Note: the PDK is modified. The flow below ran on IHP SG13G2 with a modified .lib file, in which the cells' delays, pin capacitances and power were randomly rescaled. The results are therefore not those of the original IHP SG13G2. The other PDK files (.lef, .gds, wire RC) are unchanged.

## config.mk

```make
export PLATFORM = ihp-sg13g2
export DESIGN_NAME = dll_sar_sequencer
export DESIGN_NICKNAME = d
export VERILOG_FILES = /design/src/rtl/dll_sar_sequencer_pkg.sv /design/src/rtl/dll_sar_sequencer_vote.sv /design/src/rtl/dll_sar_sequencer.sv
export SDC_FILE = /design/constraint.sdc
export NUM_CORES = 1
export LEC_CHECK = 0
export BUFFER_PORTS_ARGS = -buffer_cell sg13g2_buf_1
export CELL_PAD_IN_SITES_DETAIL_PLACEMENT = 0
export CELL_PAD_IN_SITES_GLOBAL_PLACEMENT = 1
export CORE_MARGIN = 18
export CORE_UTILIZATION = 49
export CTS_CLUSTER_DIAMETER = 30
export DETAILED_ROUTE_END_ITERATION = 8
export GPL_TIMING_DRIVEN = 0
export LIB_FILES = /design/modified/sg13g2_stdcell_typ_1p20V_25C.lib
export MAX_ROUTING_LAYER = Metal4
export PLACE_DENSITY_LB_ADDON = 0.1
export SLEW_MARGIN = 30
export SYNTH_ARGS = -nofsm -noshare
export SYNTH_HDL_FRONTEND = slang
export SYNTH_HIERARCHICAL = 1
export SYNTH_SLANG_ARGS = --single-unit
```

## constraint.sdc

```tcl
create_clock -name clk4 -period 5.2 [get_ports clk4]
set_input_delay 0.78 -clock clk4 [delete_from_list [all_inputs] [get_ports clk4]]
set_output_delay 0.78 -clock clk4 [all_outputs]
set_load 0.02 [all_outputs]
```

## src/rtl/dll_sar_sequencer_pkg.sv

```systemverilog
// Shared definitions for the DLL SAR sequencer.
// Holds the sequencer state enum, the default loop parameters, and the
// resulting decision period at those defaults.
package dll_sar_sequencer_pkg;

    typedef enum logic [2:0] {
        ST_IDLE,
        ST_CLR,
        ST_SETTLE,
        ST_VOTE,
        ST_DECIDE
    } seq_state_t;

    localparam int DEF_CODE_W     = 10;
    localparam int DEF_SETTLE_CYC = 2;
    localparam int DEF_VOTE_N     = 4;
    localparam int DEF_LOSS_N     = 4;

    // Clock cycles from one decision to the next when pd_valid is held high.
    localparam int DEC_PERIOD = 1 + DEF_SETTLE_CYC + DEF_VOTE_N;

endpackage

```

## src/rtl/dll_sar_sequencer_vote.sv

```systemverilog
// pd_vote_filter: majority vote over VOTE_N valid phase-detector samples.
// Ports:
//   clk4, rst_n   loop clock, async active-low reset
//   clr           holds the counters at zero (asserted outside the vote window)
//   pd_valid      pd_lead is valid this cycle
//   pd_lead       1 = feedback leads reference
//   ready         combinational: this cycle takes the final sample of the vote
//   decision      registered vote result (1 = lead), updated only when ready
module pd_vote_filter
    import dll_sar_sequencer_pkg::*;
#(
    parameter int VOTE_N = DEF_VOTE_N
) (
    input  logic clk4,
    input  logic rst_n,
    input  logic clr,
    input  logic pd_valid,
    input  logic pd_lead,
    output logic ready,
    output logic decision
);

    localparam int CNT_W = $clog2(VOTE_N + 1);

    logic [CNT_W-1:0] vote_cnt;
    logic [CNT_W-1:0] lead_cnt;
    logic [CNT_W-1:0] lead_tot;
    logic [CNT_W:0]   lead_x2;

    assign lead_tot = lead_cnt + CNT_W'(pd_lead);
    assign lead_x2  = {lead_tot, 1'b0};
    assign ready    = !clr && pd_valid && (vote_cnt == CNT_W'(VOTE_N - 1));

    always_ff @(posedge clk4 or negedge rst_n) begin
        if (!rst_n) begin
            vote_cnt <= '0;
            lead_cnt <= '0;
            decision <= 1'b0;
        end else if (clr) begin
            vote_cnt <= '0;
            lead_cnt <= '0;
        end else if (ready) begin
            // Strict majority: a tie resolves to lag.
            decision <= (lead_x2 > (CNT_W + 1)'(VOTE_N));
            vote_cnt <= '0;
            lead_cnt <= '0;
        end else if (pd_valid) begin
            vote_cnt <= vote_cnt + 1'b1;
            lead_cnt <= lead_tot;
        end
    end

endmodule

```

## src/rtl/dll_sar_sequencer.sv

```systemverilog
// dll_sar_sequencer: drives the DLL binary search, then tracks and supervises lock.
// Ports:
//   clk4, rst_n        loop clock, async active-low reset
//   start              1-cycle conversion request (ignored while busy)
//   pd_valid, pd_lead  raw phase-detector samples
//   comp               voted decision for the SAR, valid with sar_step
//   sar_step, sar_clr  SAR advance / return-to-mid-code pulses
//   bit_idx            bit currently being decided
//   busy, done         conversion in progress / final-step pulse
//   locked             search complete and tracking within bounds
//   trk_up, trk_dn     tracking trim pulses
//
// state     | meaning
// IDLE      | waiting for start
// CLR       | SAR back to mid-code, bit pointer to MSB
// SETTLE    | delay line settling, PD samples discarded
// VOTE      | collecting VOTE_N valid PD samples
// DECIDE    | one decision: SAR step in search, trim pulse in tracking
module dll_sar_sequencer
    import dll_sar_sequencer_pkg::*;
#(
    parameter int CODE_W     = DEF_CODE_W,
    parameter int SETTLE_CYC = DEF_SETTLE_CYC,
    parameter int VOTE_N     = DEF_VOTE_N,
    parameter int LOSS_N     = DEF_LOSS_N
) (
    input  logic                      clk4,
    input  logic                      rst_n,
    input  logic                      start,
    input  logic                      pd_valid,
    input  logic                      pd_lead,
    output logic                      comp,
    output logic                      sar_step,
    output logic                      sar_clr,
    output logic [$clog2(CODE_W)-1:0] bit_idx,
    output logic                      busy,
    output logic                      done,
    output logic                      locked,
    output logic                      trk_up,
    output logic                      trk_dn
);

    localparam int BIT_W  = $clog2(CODE_W);
    localparam int SET_W  = $clog2(SETTLE_CYC + 1);
    localparam int LOSS_W = $clog2(LOSS_N + 1);

    localparam logic [BIT_W-1:0]  BIT_MSB  = BIT_W'(CODE_W - 1);
    localparam logic [SET_W-1:0]  SET_LOAD = SET_W'(SETTLE_CYC - 1);
    localparam logic [LOSS_W-1:0] LOSS_MAX = LOSS_W'(LOSS_N);

    seq_state_t        state, state_nxt;
    logic              trk, trk_nxt;
    logic              locked_nxt;
    logic              last_dir, last_dir_nxt;
    logic [LOSS_W-1:0] loss_cnt, loss_nxt, loss_inc;
    logic [SET_W-1:0]  settle_cnt, settle_nxt;
    logic [BIT_W-1:0]  bit_idx_nxt;
    logic              vote_en;
    logic              vote_rdy;

    // A restart request in tracking pre-empts a vote finishing the same cycle,
    // so comp only ever changes on the way into DECIDE.
    assign vote_en = (state == ST_VOTE) && !(trk && start);
    assign busy    = (state != ST_IDLE) && !trk;

    pd_vote_filter #(
        .VOTE_N (VOTE_N)
    ) u_vote (
        .clk4     (clk4),
        .rst_n    (rst_n),
        .clr      (!vote_en),
        .pd_valid (pd_valid),
        .pd_lead  (pd_lead),
        .ready    (vote_rdy),
        .decision (comp)
    );

    always_ff @(posedge clk4 or negedge rst_n) begin
        if (!rst_n) begin
            state      <= ST_IDLE;
            trk        <= 1'b0;
            locked     <= 1'b0;
            last_dir   <= 1'b0;
            loss_cnt   <= '0;
            settle_cnt <= '0;
            bit_idx    <= BIT_MSB;
        end else begin
            state      <= state_nxt;
            trk        <= trk_nxt;
            locked     <= locked_nxt;
            last_dir   <= last_dir_nxt;
            loss_cnt   <= loss_nxt;
            settle_cnt <= settle_nxt;
            bit_idx    <= bit_idx_nxt;
        end
    end

    always_comb begin
        state_nxt    = state;
        trk_nxt      = trk;
        locked_nxt   = locked;
        last_dir_nxt = last_dir;
        loss_nxt     = loss_cnt;
        loss_inc     = '0;
        settle_nxt   = settle_cnt;
        bit_idx_nxt  = bit_idx;
        sar_step     = 1'b0;
        sar_clr      = 1'b0;
        done         = 1'b0;
        trk_up       = 1'b0;
        trk_dn       = 1'b0;

        case (state)
            ST_IDLE: begin
                if (start) state_nxt = ST_CLR;
            end
            ST_CLR: begin
                sar_clr    = 1'b1;
                settle_nxt = SET_LOAD;
                state_nxt  = ST_SETTLE;
            end
            ST_SETTLE: begin
                if (settle_cnt == '0) state_nxt = ST_VOTE;
                else                  settle_nxt = settle_cnt - 1'b1;
            end
            ST_VOTE: begin
                if (vote_rdy) state_nxt = ST_DECIDE;
            end
            ST_DECIDE: begin
                settle_nxt = SET_LOAD;
                state_nxt  = ST_SETTLE;
                if (!trk) begin
                    sar_step = 1'b1;
                    if (bit_idx != '0) begin
                        bit_idx_nxt = bit_idx - 1'b1;
                    end else begin
                        done       = 1'b1;
                        trk_nxt    = 1'b1;
                        locked_nxt = 1'b1;
                        loss_nxt   = '0;
                    end
                end else begin
                    trk_up       = comp;
                    trk_dn       = !comp;
                    last_dir_nxt = comp;
                    // loss_cnt == 0 marks the first tracking decision after a search.
                    loss_inc = (loss_cnt != '0 && comp == last_dir) ? loss_cnt + 1'b1 : LOSS_W'(1);
                    if (loss_inc == LOSS_MAX) begin
                        trk_nxt    = 1'b0;
                        locked_nxt = 1'b0;
                        loss_nxt   = '0;
                        state_nxt  = ST_CLR;
                    end else begin
                        loss_nxt = loss_inc;
                    end
                end
            end
            default: state_nxt = ST_IDLE;
        endcase

        if (trk && start) begin
            trk_nxt    = 1'b0;
            locked_nxt = 1'b0;
            loss_nxt   = '0;
            state_nxt  = ST_CLR;
        end

        if (state_nxt == ST_CLR) bit_idx_nxt = BIT_MSB;
    end

endmodule

```

## ihp-sg13g2_excerpts/config.mk

```make
# Some lines of ihp-sg13g2/config.mk
# The design's config.mk overrides what is set with ?=.
export DONT_USE_CELLS += \
sg13g2_lgcp_1 \
sg13g2_sighold \
sg13g2_slgcp_1 \
sg13g2_dfrbp_2
export IO_PLACER_V ?= Metal2
export IO_PLACER_H ?= Metal3
export CORE_MARGIN ?= 17.5
export PLACE_DENSITY ?= 0.65
export MIN_ROUTING_LAYER    ?= Metal2
export MAX_ROUTING_LAYER    ?= Metal5
```

## ihp-sg13g2_excerpts/tech.lef

```lef
# Some lines of ihp-sg13g2/lef/sg13g2_tech.lef
LAYER Metal2
  TYPE ROUTING ;
  DIRECTION VERTICAL ;
  PITCH 0.48 ;
  WIDTH 0.20 ;
END Metal2
LAYER Metal3
  TYPE ROUTING ;
  DIRECTION HORIZONTAL ;
  PITCH 0.42 ;
  WIDTH 0.20 ;
END Metal3
LAYER Metal4
  TYPE ROUTING ;
  DIRECTION VERTICAL ;
  PITCH 0.48 ;
  WIDTH 0.20 ;
END Metal4
LAYER Metal5
  TYPE ROUTING ;
  DIRECTION HORIZONTAL ;
  PITCH 0.42 ;
  WIDTH 0.20 ;
END Metal5
# Some lines of ihp-sg13g2/lef/sg13g2_stdcell.lef
SITE CoreSite
  CLASS CORE ;
  SIZE 0.48 BY 3.78 ;
END CoreSite
```

## ihp-sg13g2_excerpts/setRC.tcl

```tcl
# Some lines of ihp-sg13g2/setRC.tcl
# kohm/um and pF/um, for estimates until the routed wires are extracted.
set_layer_rc -layer Metal2 -resistance 2.53519E-03 -capacitance 1.69121E-04
set_layer_rc -layer Metal3 -resistance 1.54329E-03 -capacitance 1.82832E-04
set_layer_rc -layer Metal4 -resistance 6.31424E-04 -capacitance 1.66454E-04
set_layer_rc -layer Metal5 -resistance 6.84051E-04 -capacitance 8.57431E-05
set_wire_rc -signal -resistance 2.07259E-03 -capacitance 1.73072E-04
set_wire_rc -clock -resistance 2.48603E-03 -capacitance 1.44812E-04
```

## ihp-sg13g2_excerpts/modified/cells.lib

```liberty
/* modified .lib (not the original values) */
/* An excerpt, not the whole library; the values are the modified ones that the flow read. It holds,
   for a selection of cell families, the type with the most instances after synthesis (run 1). It
   also covers part of the worst setup path after synthesis (run 1). Delay tables are given for some
   arcs of that path, cut to the rows and columns near its slews and loads. Further tables are
   examples, with their first few index points only. Everything else is left out. */
/* /design/modified/sg13g2_stdcell_typ_1p20V_25C.lib (modified) */
library (sg13g2_stdcell_typ_1p20V_25C) {
  delay_model : table_lookup;
  capacitive_load_unit (1,pf);
  leakage_power_unit : "1pW";
  time_unit : "1ns";
  voltage_unit : "1V";
  nom_voltage : 1.2;
  power_lut_template (POWER_7x7ds1) {
    variable_1 : input_transition_time;
    variable_2 : total_output_net_capacitance;
  }
  lu_table_template (TIMING_DELAY_7x7ds1) {
    variable_1 : input_net_transition;
    variable_2 : total_output_net_capacitance;
  }
  power_lut_template (passive_POWER_7x1ds1) {
    variable_1 : input_transition_time;
  }
  cell (sg13g2_a21oi_1) {
    area : 9.072;
    cell_leakage_power : 210.638;
    pin (Y) {
      direction : "output";
      function : "!((A1*A2)+B1)";
      max_capacitance : 0.3;
      timing () {
        related_pin : "A2";
        timing_sense : negative_unate;
        timing_type : combinational;
        cell_fall (TIMING_DELAY_7x7ds1) {
          index_1 ("0.0186, 0.0966, 0.174");
          index_2 ("0.001, 0.0234");
          values ( \
            "0.048099, 0.152067", \
            "0.0797777, 0.193141", \
            "0.100601, 0.228715" \
          );
        }
      }
    }
    pin (A1) {
      direction : "input";
      capacitance : 0.00262211;
    }
    pin (A2) {
      direction : "input";
      capacitance : 0.00265306;
    }
    pin (B1) {
      direction : "input";
      capacitance : 0.00250411;
    }
  }
  cell (sg13g2_and2_1) {
    area : 9.072;
    cell_leakage_power : 210.543;
    pin (X) {
      direction : "output";
      function : "(A*B)";
      max_capacitance : 0.3;
    }
    pin (A) {
      direction : "input";
      capacitance : 0.00333075;
    }
    pin (B) {
      direction : "input";
      capacitance : 0.00332232;
    }
  }
  cell (sg13g2_and3_1) {
    area : 12.7008;
    pin (X) {
      direction : "output";
      function : "(A*B*C)";
      max_capacitance : 0.3;
      timing () {
        related_pin : "C";
        timing_sense : positive_unate;
        timing_type : combinational;
        cell_rise (TIMING_DELAY_7x7ds1) {
          index_1 ("0.174, 0.3294, 0.6408");
          index_2 ("0.001, 0.0234, 0.039");
          values ( \
            "0.267363, 0.402934, 0.480389", \
            "0.32284, 0.46364, 0.541095", \
            "0.402818, 0.55461, 0.632802" \
          );
        }
      }
    }
    pin (A) {
      direction : "input";
      capacitance : 0.00332179;
    }
    pin (B) {
      direction : "input";
      capacitance : 0.00329388;
    }
    pin (C) {
      direction : "input";
      capacitance : 0.00330445;
    }
  }
  cell (sg13g2_buf_1) {
    area : 7.2576;
    pin (X) {
      direction : "output";
      function : "A";
      max_capacitance : 0.3;
      timing () {
        related_pin : "A";
        timing_sense : positive_unate;
        timing_type : combinational;
        cell_fall (TIMING_DELAY_7x7ds1) {
          index_1 ("0.0966, 0.174");
          index_2 ("0.0234, 0.039");
          values ( \
            "0.164878, 0.205419", \
            "0.189618, 0.230286" \
          );
        }
      }
    }
    pin (A) {
      direction : "input";
      capacitance : 0.00203705;
    }
  }
  cell (sg13g2_buf_4) {
    area : 14.5152;
    cell_leakage_power : 506.031;
    pin (X) {
      direction : "output";
      function : "A";
      max_capacitance : 1.2;
    }
    pin (A) {
      direction : "input";
      capacitance : 0.00333193;
    }
  }
  cell (sg13g2_dfrbpq_1) {
    area : 48.9888;
    cell_leakage_power : 883.193;
    pin (Q) {
      direction : "output";
      function : "IQ";
      max_capacitance : 0.3;
      timing () {
        related_pin : "CLK";
        timing_sense : non_unate;
        timing_type : rising_edge;
        cell_rise (TIMING_DELAY_7x7ds1) {
          index_1 ("0.0186, 0.0966");
          index_2 ("0.001, 0.0234");
          values ( \
            "0.173506, 0.245927", \
            "0.21521, 0.288269" \
          );
        }
      }
    }
    pin (CLK) {
      direction : "input";
      capacitance : 0.00254811;
      internal_power () {
        rise_power (passive_POWER_7x1ds1) {
          index_1 ("0.0186, 0.0966, 0.174");
          values ( \
            "0.00961072, 0.00927463, 0.0092976" \
          );
        }
      }
    }
    pin (D) {
      direction : "input";
      capacitance : 0.00130605;
    }
    pin (RESET_B) {
      direction : "input";
      capacitance : 0.00467973;
    }
    ff (IQ,IQN) {
      clear : "RESET_B'";
      clocked_on : "CLK";
      next_state : "D";
    }
  }
  cell (sg13g2_inv_1) {
    area : 5.4432;
    cell_leakage_power : 93.8748;
    pin (Y) {
      direction : "output";
      function : "!(A)";
      max_capacitance : 0.3;
      timing () {
        related_pin : "A";
        timing_sense : negative_unate;
        timing_type : combinational;
        cell_rise (TIMING_DELAY_7x7ds1) {
          index_1 ("0.0186, 0.0966, 0.174");
          index_2 ("0.001, 0.0234");
          values ( \
            "0.0333148, 0.137533", \
            "0.0645301, 0.206354", \
            "0.0801241, 0.260869" \
          );
        }
      }
    }
    pin (A) {
      direction : "input";
      capacitance : 0.00278143;
    }
  }
  cell (sg13g2_mux2_1) {
    area : 18.144;
    cell_leakage_power : 418.776;
    pin (X) {
      direction : "output";
      function : "(!S*A0)+(S*A1)";
      max_capacitance : 0.3;
      timing () {
        related_pin : "A0";
        timing_sense : positive_unate;
        timing_type : combinational;
        cell_rise (TIMING_DELAY_7x7ds1) {
          index_1 ("0.0186, 0.0966");
          index_2 ("0.001, 0.0234, 0.039");
          values ( \
            "0.141528, 0.268037, 0.347556", \
            "0.205147, 0.332252, 0.411944" \
          );
        }
      }
    }
    pin (A0) {
      direction : "input";
      capacitance : 0.00347569;
    }
    pin (A1) {
      direction : "input";
      capacitance : 0.00360576;
    }
    pin (S) {
      direction : "input";
      capacitance : 0.00631289;
    }
  }
  cell (sg13g2_nand2_1) {
    area : 7.2576;
    cell_leakage_power : 107.244;
    pin (Y) {
      direction : "output";
      function : "!(A*B)";
      max_capacitance : 0.3;
      timing () {
        related_pin : "B";
        timing_sense : negative_unate;
        timing_type : combinational;
        cell_rise (TIMING_DELAY_7x7ds1) {
          index_1 ("0.0186, 0.0966");
          index_2 ("0.001, 0.0234");
          values ( \
            "0.0333637, 0.113699", \
            "0.0658181, 0.168176" \
          );
        }
      }
    }
    pin (A) {
      direction : "input";
      capacitance : 0.00334768;
    }
    pin (B) {
      direction : "input";
      capacitance : 0.00345462;
    }
  }
  cell (sg13g2_nand3_1) {
    area : 9.072;
    pin (Y) {
      direction : "output";
      function : "!(A*B*C)";
      max_capacitance : 0.3;
      timing () {
        related_pin : "C";
        timing_sense : negative_unate;
        timing_type : combinational;
        cell_fall (TIMING_DELAY_7x7ds1) {
          index_1 ("0.0186, 0.0966");
          index_2 ("0.001, 0.0234");
          values ( \
            "0.0720104, 0.242566", \
            "0.104445, 0.281941" \
          );
        }
      }
    }
    pin (A) {
      direction : "input";
      capacitance : 0.00334053;
    }
    pin (B) {
      direction : "input";
      capacitance : 0.00349101;
    }
    pin (C) {
      direction : "input";
      capacitance : 0.00345584;
    }
  }
  cell (sg13g2_nor2_1) {
    area : 7.2576;
    cell_leakage_power : 129.361;
    pin (Y) {
      direction : "output";
      function : "!(A+B)";
      max_capacitance : 0.3;
      internal_power () {
        related_pin : "B";
        rise_power (POWER_7x7ds1) {
          index_1 ("0.0186, 0.0966, 0.174");
          index_2 ("0.001, 0.0234, 0.039");
          values ( \
            "0.00313466, 0.00372097, 0.00372449", \
            "0.0030176, 0.00336552, 0.00341536", \
            "0.00323384, 0.00333448, 0.0033612" \
          );
        }
      }
    }
    pin (A) {
      direction : "input";
      capacitance : 0.00398329;
    }
    pin (B) {
      direction : "input";
      capacitance : 0.00382397;
    }
  }
  cell (sg13g2_nor3_1) {
    area : 9.072;
    pin (Y) {
      direction : "output";
      function : "!(A+B+C)";
      max_capacitance : 0.3;
      timing () {
        related_pin : "B";
        timing_sense : negative_unate;
        timing_type : combinational;
        cell_fall (TIMING_DELAY_7x7ds1) {
          index_1 ("0.0186, 0.0966");
          index_2 ("0.001, 0.0234, 0.039");
          values ( \
            "0.0369363, 0.103694, 0.148712", \
            "0.0749659, 0.16661, 0.21495" \
          );
        }
      }
    }
    pin (A) {
      direction : "input";
      capacitance : 0.00394438;
    }
    pin (B) {
      direction : "input";
      capacitance : 0.00395916;
    }
    pin (C) {
      direction : "input";
      capacitance : 0.00379738;
    }
  }
  cell (sg13g2_o21ai_1) {
    area : 9.072;
    cell_leakage_power : 226.686;
    pin (Y) {
      direction : "output";
      function : "!((A1+A2)*B1)";
      max_capacitance : 0.3;
      timing () {
        related_pin : "A1";
        timing_sense : negative_unate;
        timing_type : combinational;
        cell_rise (TIMING_DELAY_7x7ds1) {
          index_1 ("0.0186, 0.0966, 0.174");
          index_2 ("0.001, 0.0234");
          values ( \
            "0.0721888, 0.241517", \
            "0.102976, 0.276515", \
            "0.122995, 0.306466" \
          );
        }
      }
      internal_power () {
        related_pin : "B1";
        rise_power (POWER_7x7ds1) {
          index_1 ("0.0186, 0.0966, 0.174");
          index_2 ("0.001, 0.0234, 0.039");
          values ( \
            "0.0014327, 0.00186716, 0.00186071", \
            "0.00130295, 0.00166749, 0.00170045", \
            "0.00142839, 0.00154511, 0.00166046" \
          );
        }
      }
    }
    pin (A1) {
      direction : "input";
      capacitance : 0.00300068;
    }
    pin (A2) {
      direction : "input";
      capacitance : 0.00297313;
    }
    pin (B1) {
      direction : "input";
      capacitance : 0.00285657;
    }
  }
  cell (sg13g2_or4_1) {
    area : 14.5152;
    cell_leakage_power : 224.637;
    pin (X) {
      direction : "output";
      function : "(A+B+C+D)";
      max_capacitance : 0.3;
      timing () {
        related_pin : "A";
        timing_sense : positive_unate;
        timing_type : combinational;
        cell_rise (TIMING_DELAY_7x7ds1) {
          index_1 ("0.0186, 0.0966, 0.174");
          index_2 ("0.001, 0.0234");
          values ( \
            "0.0911925, 0.185208", \
            "0.149351, 0.243159", \
            "0.189539, 0.285015" \
          );
        }
      }
    }
    pin (A) {
      direction : "input";
      capacitance : 0.00227731;
    }
    pin (B) {
      direction : "input";
      capacitance : 0.00219749;
    }
    pin (C) {
      direction : "input";
      capacitance : 0.00216866;
    }
    pin (D) {
      direction : "input";
      capacitance : 0.00209642;
    }
  }
  cell (sg13g2_xor2_1) {
    area : 14.5152;
    cell_leakage_power : 242.11;
    pin (X) {
      direction : "output";
      function : "(A^B)";
      max_capacitance : 0.3;
      timing () {
        related_pin : "A";
        timing_sense : non_unate;
        timing_type : combinational;
        cell_rise (TIMING_DELAY_7x7ds1) {
          index_1 ("0.0186, 0.0966");
          index_2 ("0.001, 0.0234, 0.039");
          values ( \
            "0.0704714, 0.2288, 0.33724", \
            "0.104808, 0.26852, 0.377312" \
          );
        }
      }
    }
    pin (A) {
      direction : "input";
      capacitance : 0.0063198;
    }
    pin (B) {
      direction : "input";
      capacitance : 0.00564917;
    }
  }
}
```

# results with the modified .lib
* Cells and area after synthesis (run 1), for the excerpt's cell types
** Instances and area
- dfrbpq_1 :: count 22, total area 1077.8 um2
- nor2_1 :: count 19, total area 137.9 um2
- o21ai_1 :: count 13, total area 117.9 um2
- inv_1 :: count 11, total area 59.9 um2
- nand2_1 :: count 9, total area 65.3 um2
- a21oi_1 :: count 8, total area 72.6 um2
- nor3_1 :: count 7, total area 63.5 um2
- mux2_1 :: count 4, total area 72.6 um2
- and2_1 :: count 3, total area 27.2 um2
- nand3_1 :: count 3, total area 27.2 um2
- buf_4 :: count 2, total area 29.0 um2
- or4_1 :: count 2, total area 29.0 um2
- xor2_1 :: count 2, total area 29.0 um2
- and3_1 :: count 2, total area 25.4 um2
- buf_1 :: count 2, total area 14.5 um2
- types not in the excerpt (16) :: count 42, total area 487.8 um2
- all cells :: count 151, total area 2336.7 um2

* Slew, load and delay along the worst setup path after synthesis (run 1)
Ideal clock, no wire load.
** Launch
- Kind :: input -> register
- Arrival at the input port :: 0.7800 ns
** Arcs
- nand2_1 :: pins B to Y, edges fall to rise, input transition 0.0000 ns, fanout 1, load capacitance 0.0036 pF, cell delay 0.0343 ns, output arrival 0.8143 ns
- nand3_1 :: pins C to Y, edges rise to fall, input transition 0.0378 ns, fanout 2, load capacitance 0.0057 pF, cell delay 0.1164 ns, output arrival 0.9307 ns
- buf_1 :: pins A to X, edges fall to fall, input transition 0.1198 ns, fanout 7, load capacitance 0.0298 pF, cell delay 0.1889 ns, output arrival 1.1196 ns
- nor3_2 :: pins B to Y, edges fall to rise, input transition 0.1156 ns, fanout 4, load capacitance 0.0165 pF, cell delay 0.2222 ns, output arrival 1.3419 ns
- and3_1 :: pins C to X, edges rise to rise, input transition 0.2060 ns, fanout 1, load capacitance 0.0040 pF, cell delay 0.2968 ns, output arrival 1.6386 ns
- nor3_1 :: pins B to Y, edges rise to fall, input transition 0.0673 ns, fanout 2, load capacitance 0.0069 pF, cell delay 0.0825 ns, output arrival 1.7211 ns
- o21ai_1 :: pins A1 to Y, edges fall to rise, input transition 0.0572 ns, fanout 1, load capacitance 0.0027 pF, cell delay 0.1004 ns, output arrival 1.8215 ns
- a21oi_1 :: pins A2 to Y, edges rise to fall, input transition 0.0764 ns, fanout 1, load capacitance 0.0013 pF, cell delay 0.0731 ns, output arrival 1.8947 ns
** At the end point
- Arrival time :: 1.8947 ns
- Data required time :: 5.0616 ns
- Path slack :: 3.1669 ns

# results with the modified .lib
==> metrics, run 1 <==
status=finished clean; Clk pwr share=0.148; P per Cell Area=roughly 160 mW/mm²; CTS Buffer Depth=2; crit-path max FO=8; Hold Path Origin=last_dir; CTS Hold Bufs=0; DRT Wirelength=3.70 mm; PortBufs=16; Post-DP HPWL=approximately 2.8 mm; # IOs=17; Achievable Freq=~0.38 GHz; RD Place Congestion=roughly 0.58; sequential area share after synthesis=0.461; initial antenna violation count=0; Overflow after GRT=0; drc violations=0; count leader, synth=dfrbpq_1; Setup-failing EPs final=0; RSZ-0062 raised after global routing=no; Slew Limit Fails=0; Worst Setup SP=state[1]; CTS resizes=0; # Taps=0; pre-CTS WS=approximately 2.8 ns; Tightest Pin Transition=0.417 ns; Die Ht=about 110 µm; Hold Path Class=register to register; Switching Share=0.262; # nets final=around 190; Peak supply drop=roughly 1.4 mV; Synth Register Bits=22; area grow syn2layout=9.24%; Top FF cell, synth=dfrbpq_1; synth warn=4; Reg area=0.00108 mm²; mapped cell area=between 0.002 and 0.0025 mm²; core area=between 0.004 and 0.005 mm²; share of layout cells above drive strength 1=0.0722; Multi-input gate area=approximately 0.0011 mm²; Post-CTS Setup Bufs=0; final setup margin=between 2 and 3 ns; Arr. time, crit path=1.85 ns; reg2reg start=state[1]; mean post-synth cell area=between 15 and 20 µm²; CP Class=register to output pin; largest net degree at the start of global routing=9; Switch Pwr=0.000107 W; post-synth net total=between 150 and 200; CTS tree=done; # diodes=0; logic gate share of total power=0.252; CTS sink cnt=22; antenna viol nets, final=0; Synth top cells by count=dfrbpq_1, nor2_1, o21ai_1; Max-Cap Viols=0; detail-routed via count per cell=just over 6; H-tree levels=2; Starting Density=0.500; num rows=18; cell count after synthesis=about 150; first-pass GRT wire length=~6.4 mm; Synth top area share=0.461; CP startpoint kind=register; clk slew on worst S/H paths=0.08 ns; Slew Limit Headroom=0.834; vias in the first global route=~1,100; 1st-pass router iterations=4; Yosys top cell by area=dfrbpq_1; crit share post-route=0.505; sequential cell fraction of total power=0.600; crit path cell chain=buf_16 > buf_1 > nand2b_2 > nor4_1 > nand2_1 > inv_1 > buf_1; Crit path largest cell delay=around 0.43 ns; Synth area leaders=dfrbpq_1, nor2_1, o21ai_1; Hold Vio Cnt, Final=0; max-fanout violation count=0; die area=between 0.01 and 0.015 mm²; Tmin final=2.63 ns; Worst setup EP type=output pin; Netlist cell types=31; via count=1,088; CP max stage cell=nor4_1; clk_skew=about 0.0064 ns; P_int=around 0.0003 W; GRT Overall Usage=0.0747; clock buffer count from CTS=5; Leak=between 200 and 300 nW; Die X=105 µm; Worst EP required=between 4 and 5 ns; Starting DRT DRC Count=56; CP most frequent cell=buf_1; clock root cell=buf_2; setup TNS=0 ns; drt wl/cell=~21 µm; Filler cells=270; Clock Latency Late Sink=0.23 ns
## final cells by class
cell class / instances / area share
Clock inverter: 2 / 0.00426
Buffer: 7 / 0.0476
Timing Repair Buffer: 22 / 0.0625
Inverter: 11 / 0.0235
Sequential cell: 22 / 0.422
Clock buffer: 5 / 0.0178
Multi-Input combinational cell: 111 / 0.422
## placed cells by master (no fill, tap or decap)
master	n
nor4_1	2
a21oi_1	8
and3_1	2
nor3_2	1
or4_1	2
xor2_1	2
nand3b_1	1
nand2b_1	8
or3_1	1
buf_2	6
and2_1	3
nor2_1	19
or2_1	2
a21o_1	3
buf_1	24
o21ai_1	13
mux2_1	4
buf_16	1
inv_1	13
nand2b_2	1
nor3_1	7
buf_4	2
nand3_1	3
nand2_2	1
xnor2_1	1
nand4_1	1
buf_8	1
nand2_1	9
a22oi_1	7
nor2b_1	10
dfrbpq_1	22
## final timing paths
| kind | endpoint | slack, ns | depth (start not counted) |
|---|---|---|---|
| setup / recovery | done | 2.57 | 7 |
| min in group asynchronous | u_vote/lead_cnt[2] | 1.00 | 2 |
| setup reg to reg | state[1] | 2.99 | 10 |
| hold / removal | last_dir | 0.37 | 1 |
| hold reg to reg | last_dir | 0.37 | 1 |
| max in group asynchronous | bit_idx[3] | 3.85 | 3 |
## cell families (layout without fill, tap and decap cells)
logic type,Yosys count,in the layout,synth area share
flops,22,22,0.461
compound gates,31,31,0.130
mux,4,4,0.0311
xor+xnor,3,3,0.0186
buf+inv,18,47,0.0776
simple gates,73,73,0.281
## metrics by stage
step	hold WS (ns)	instance area [µm²]	power (W)	std cells	util
floorplan	0.323	2340	0.000327	151	-
global route	0.395	2550	0.000433	180	0.547
detailed placement	0.346	2500	0.000354	173	0.535
CTS	0.370	2550	0.000413	180	0.547
global placement	0.338	2450	0.000347	167	0.525
finish	0.367	2550	0.000409	180	0.547
## metal layers
metal,vias to the layer above,track usage,wire [µm]
Metal5,-,-,0
Metal2,484,0.147,2080
Metal1,582,-,-
Metal4,0,0,94
Metal3,22,0.0765,1530
## sequential cells by signal, indices dropped and copies added, names as in the netlist
name,flops
u_vote/lead_cnt,3
settle_cnt,2
trk,1
loss_cnt,3
u_vote/decision,1
locked,1
u_vote/vote_cnt,3
bit_idx,4
last_dir,1
state,3
## power by group through the flow
stage | clock network (W) | logic, W | registers (W)
2_1_floorplan | 0 | 0.0000795 | 0.000247
3_3_place_gp | 0 | 0.0000987 | 0.000249
3_5_place_dp | 0 | 0.000104 | 0.000250
4_1_cts | 0.0000629 | 0.000105 | 0.000245
5_1_grt | 0.0000705 | 0.000115 | 0.000248
6_report | 0.0000604 | 0.000103 | 0.000245
## worst max-delay path, delay by kind of cell (launching register included)
kind	cells	cell delay (ns)
and+or+nand+nor	3	0.88
buffers and inverters	4	0.48
DFF	1	0.24
No activity file was read; power rests on OpenSTA's default activity.
==> inputs of run 2 (changes only) <==
- CORE_UTILIZATION: 49 -> 45
- clock period: 5.2 -> 2.6 ns (I/O delays scaled with it)
# results with the modified .lib
==> metrics, run 2 (synthesis results as in run 1) <==
fin area=0.00258 mm² (+1.1%); Post-CTS Setup Bufs=0 (unchanged); CTS resizes=0 (unchanged); vias in the first global route=1,079 (+1.4%); H-tree levels=2 (unchanged); P per Cell Area=334 mW/mm² (+110%); Hold Vio Cnt, Final=0 (unchanged); Starting Density=0.480 (-0.0201); Arr. time, crit path=1.82 ns (-0.03 ns); Leak=270 nW (+7.8%); CTS sink cnt=22 (unchanged); die area=0.0117 mm² (+5.8%); # IOs=17 (unchanged); Die X=108 µm (+2.9%); num rows=18 (unchanged); # Taps=0 (unchanged); most frequent cells in the layout=buf_1, dfrbpq_1, nor2_1; drt wl/cell=20.3 µm (-1.5%); Overflow after GRT=0 (unchanged); Worst EP required=2.21 ns (-2.21 ns); detail-routed via count per cell=6.04 (unchanged); Max-Cap Viols=0 (unchanged); CP Class=register to output pin; commonest non-fill, non-tap cell in the layout=buf_1; clk slew on worst S/H paths=0.05 ns (-0.03 ns); PortBufs=16 (unchanged); Post-DP HPWL=2.83 mm (about the same); Slew Limit Fails=0 (unchanged); Worst setup EP type=output pin; GRT Overall Usage=0.0657 (-0.00904); area grow syn2layout=10.4%; Switch Pwr=0.000214 W (+100%); Peak supply drop=4.96 mV (+250%); Achievable Freq=between 0.4 and 0.5 GHz; # nets final=185 (unchanged); max FFs per register=4 (unchanged); Clk pwr share=0.186 (+0.038); clock buffer count from CTS=5 (unchanged); share of layout cells above drive strength 1=0.0722 (unchanged); Die Ht=108 µm (+2.9%); Tmin final=around 2.2 ns; via count=1,088 (unchanged); Clock Latency Late Sink=0.22 ns (about the same); Filler cells=282 (+4.4%); largest net degree at the start of global routing=9 (unchanged); clk_skew=0.00224 ns (-0.00416 ns); P_int=0.000646 W (+110%); Tightest Pin Transition=0.397 ns (-0.0208 ns); 1st-pass router iterations=4 (unchanged); crit share post-route=0.851; drc violations=0 (unchanged); max-fanout violation count=0 (unchanged); setup TNS=0 ns (unchanged); CTS Buffer Depth=2 (unchanged); status=finished clean; logic gate share of total power=0.242 (-0.010); RSZ-0062 raised after global routing=no; Starting DRT DRC Count=73 (+30%); CTS Hold Bufs=0 (unchanged); CTS tree=done; core area=0.00487 mm² (+4.2%); crit-path max FO=8 (unchanged); sequential cell fraction of total power=0.573 (-0.027); initial antenna violation count=0 (unchanged); CP startpoint kind=register; Hold Path Class=register to register; DRT Wirelength=3.65 mm (-1.5%); antenna viol nets, final=0 (unchanged); Slew Limit Headroom=0.842 (+0.00829); RD Place Congestion=0.575 (-0.29%); # diodes=0 (unchanged); Setup-failing EPs final=0 (unchanged); Biggest register=bit_idx; Switching Share=0.248 (-0.0137); placed cell area=0.00250 mm² (unchanged); clock root cell=buf_4; first-pass GRT wire length=6.29 mm (-1.0%)
## run 2: cell type report
class	count	area [µm²]	share of cell area
Clock inverter	2	10.9	0.00422
Buffer	7	122	0.0471
Timing Repair Buffer	22	160	0.0619
Multi-Input combinational cell	111	1080	0.418
Sequential cell	22	1080	0.418
Inverter	11	59.9	0.0232
Clock buffer	5	72.6	0.0281
## run 2: stage by stage
stage	power, W	hold slack (ns)	setup slack, ns	std cells	utilization
5_1_grt	0.000914	0.373	0.170	180	0.530
2_1_floorplan	0.000653	0.323	0.864	151	-
4_1_cts	0.000868	0.357	0.350	180	0.530
6_report	0.000861	0.356	0.388	180	0.530
3_3_place_gp	0.000695	0.337	0.584	167	0.504
3_5_place_dp	0.000706	0.338	0.557	173	0.513
## run 2: per-layer routing
layer,wire length (µm),global-route usage,vias up,share of wire
Metal1,-,-,585,-
Metal2,2140,0.131,487,0.59
Metal3,1470,0.0659,16,0.40
Metal4,36,0,0,0.0099
Metal5,0,-,-,0
## run 2: path summary, 6_finish.rpt
path,from,endpoint,slack (ns),cells past startpoint
min,loss_cnt[2],loss_cnt[2],0.36,1
max in group asynchronous,rst_n,settle_cnt[0],1.64,3
max,state[1],done,0.39,7
min in group asynchronous,rst_n,u_vote/vote_cnt[0],0.62,2
min reg2reg,loss_cnt[2],loss_cnt[2],0.36,1
max reg2reg,state[1],state[1],0.60,9
## run 2: power groups by stage
stage / clock network, W / logic [W] / registers (W)
6_report: 0.000160 / 0.000208 / 0.000493
3_5_place_dp: 0 / 0.000208 / 0.000498
2_1_floorplan: 0 / 0.000159 / 0.000494
4_1_cts: 0.000167 / 0.000209 / 0.000492
3_3_place_gp: 0 / 0.000198 / 0.000497
5_1_grt: 0.000182 / 0.000234 / 0.000498
## run 2: worst max-delay path: stages (launching register included)
cell and delay (ns):
dfrbpq_1 0.23, buf_16 0.10, buf_1 0.16, nand2b_2 0.28, nor4_1 0.41, nand2_1 0.19, inv_1 0.08, buf_1 0.15
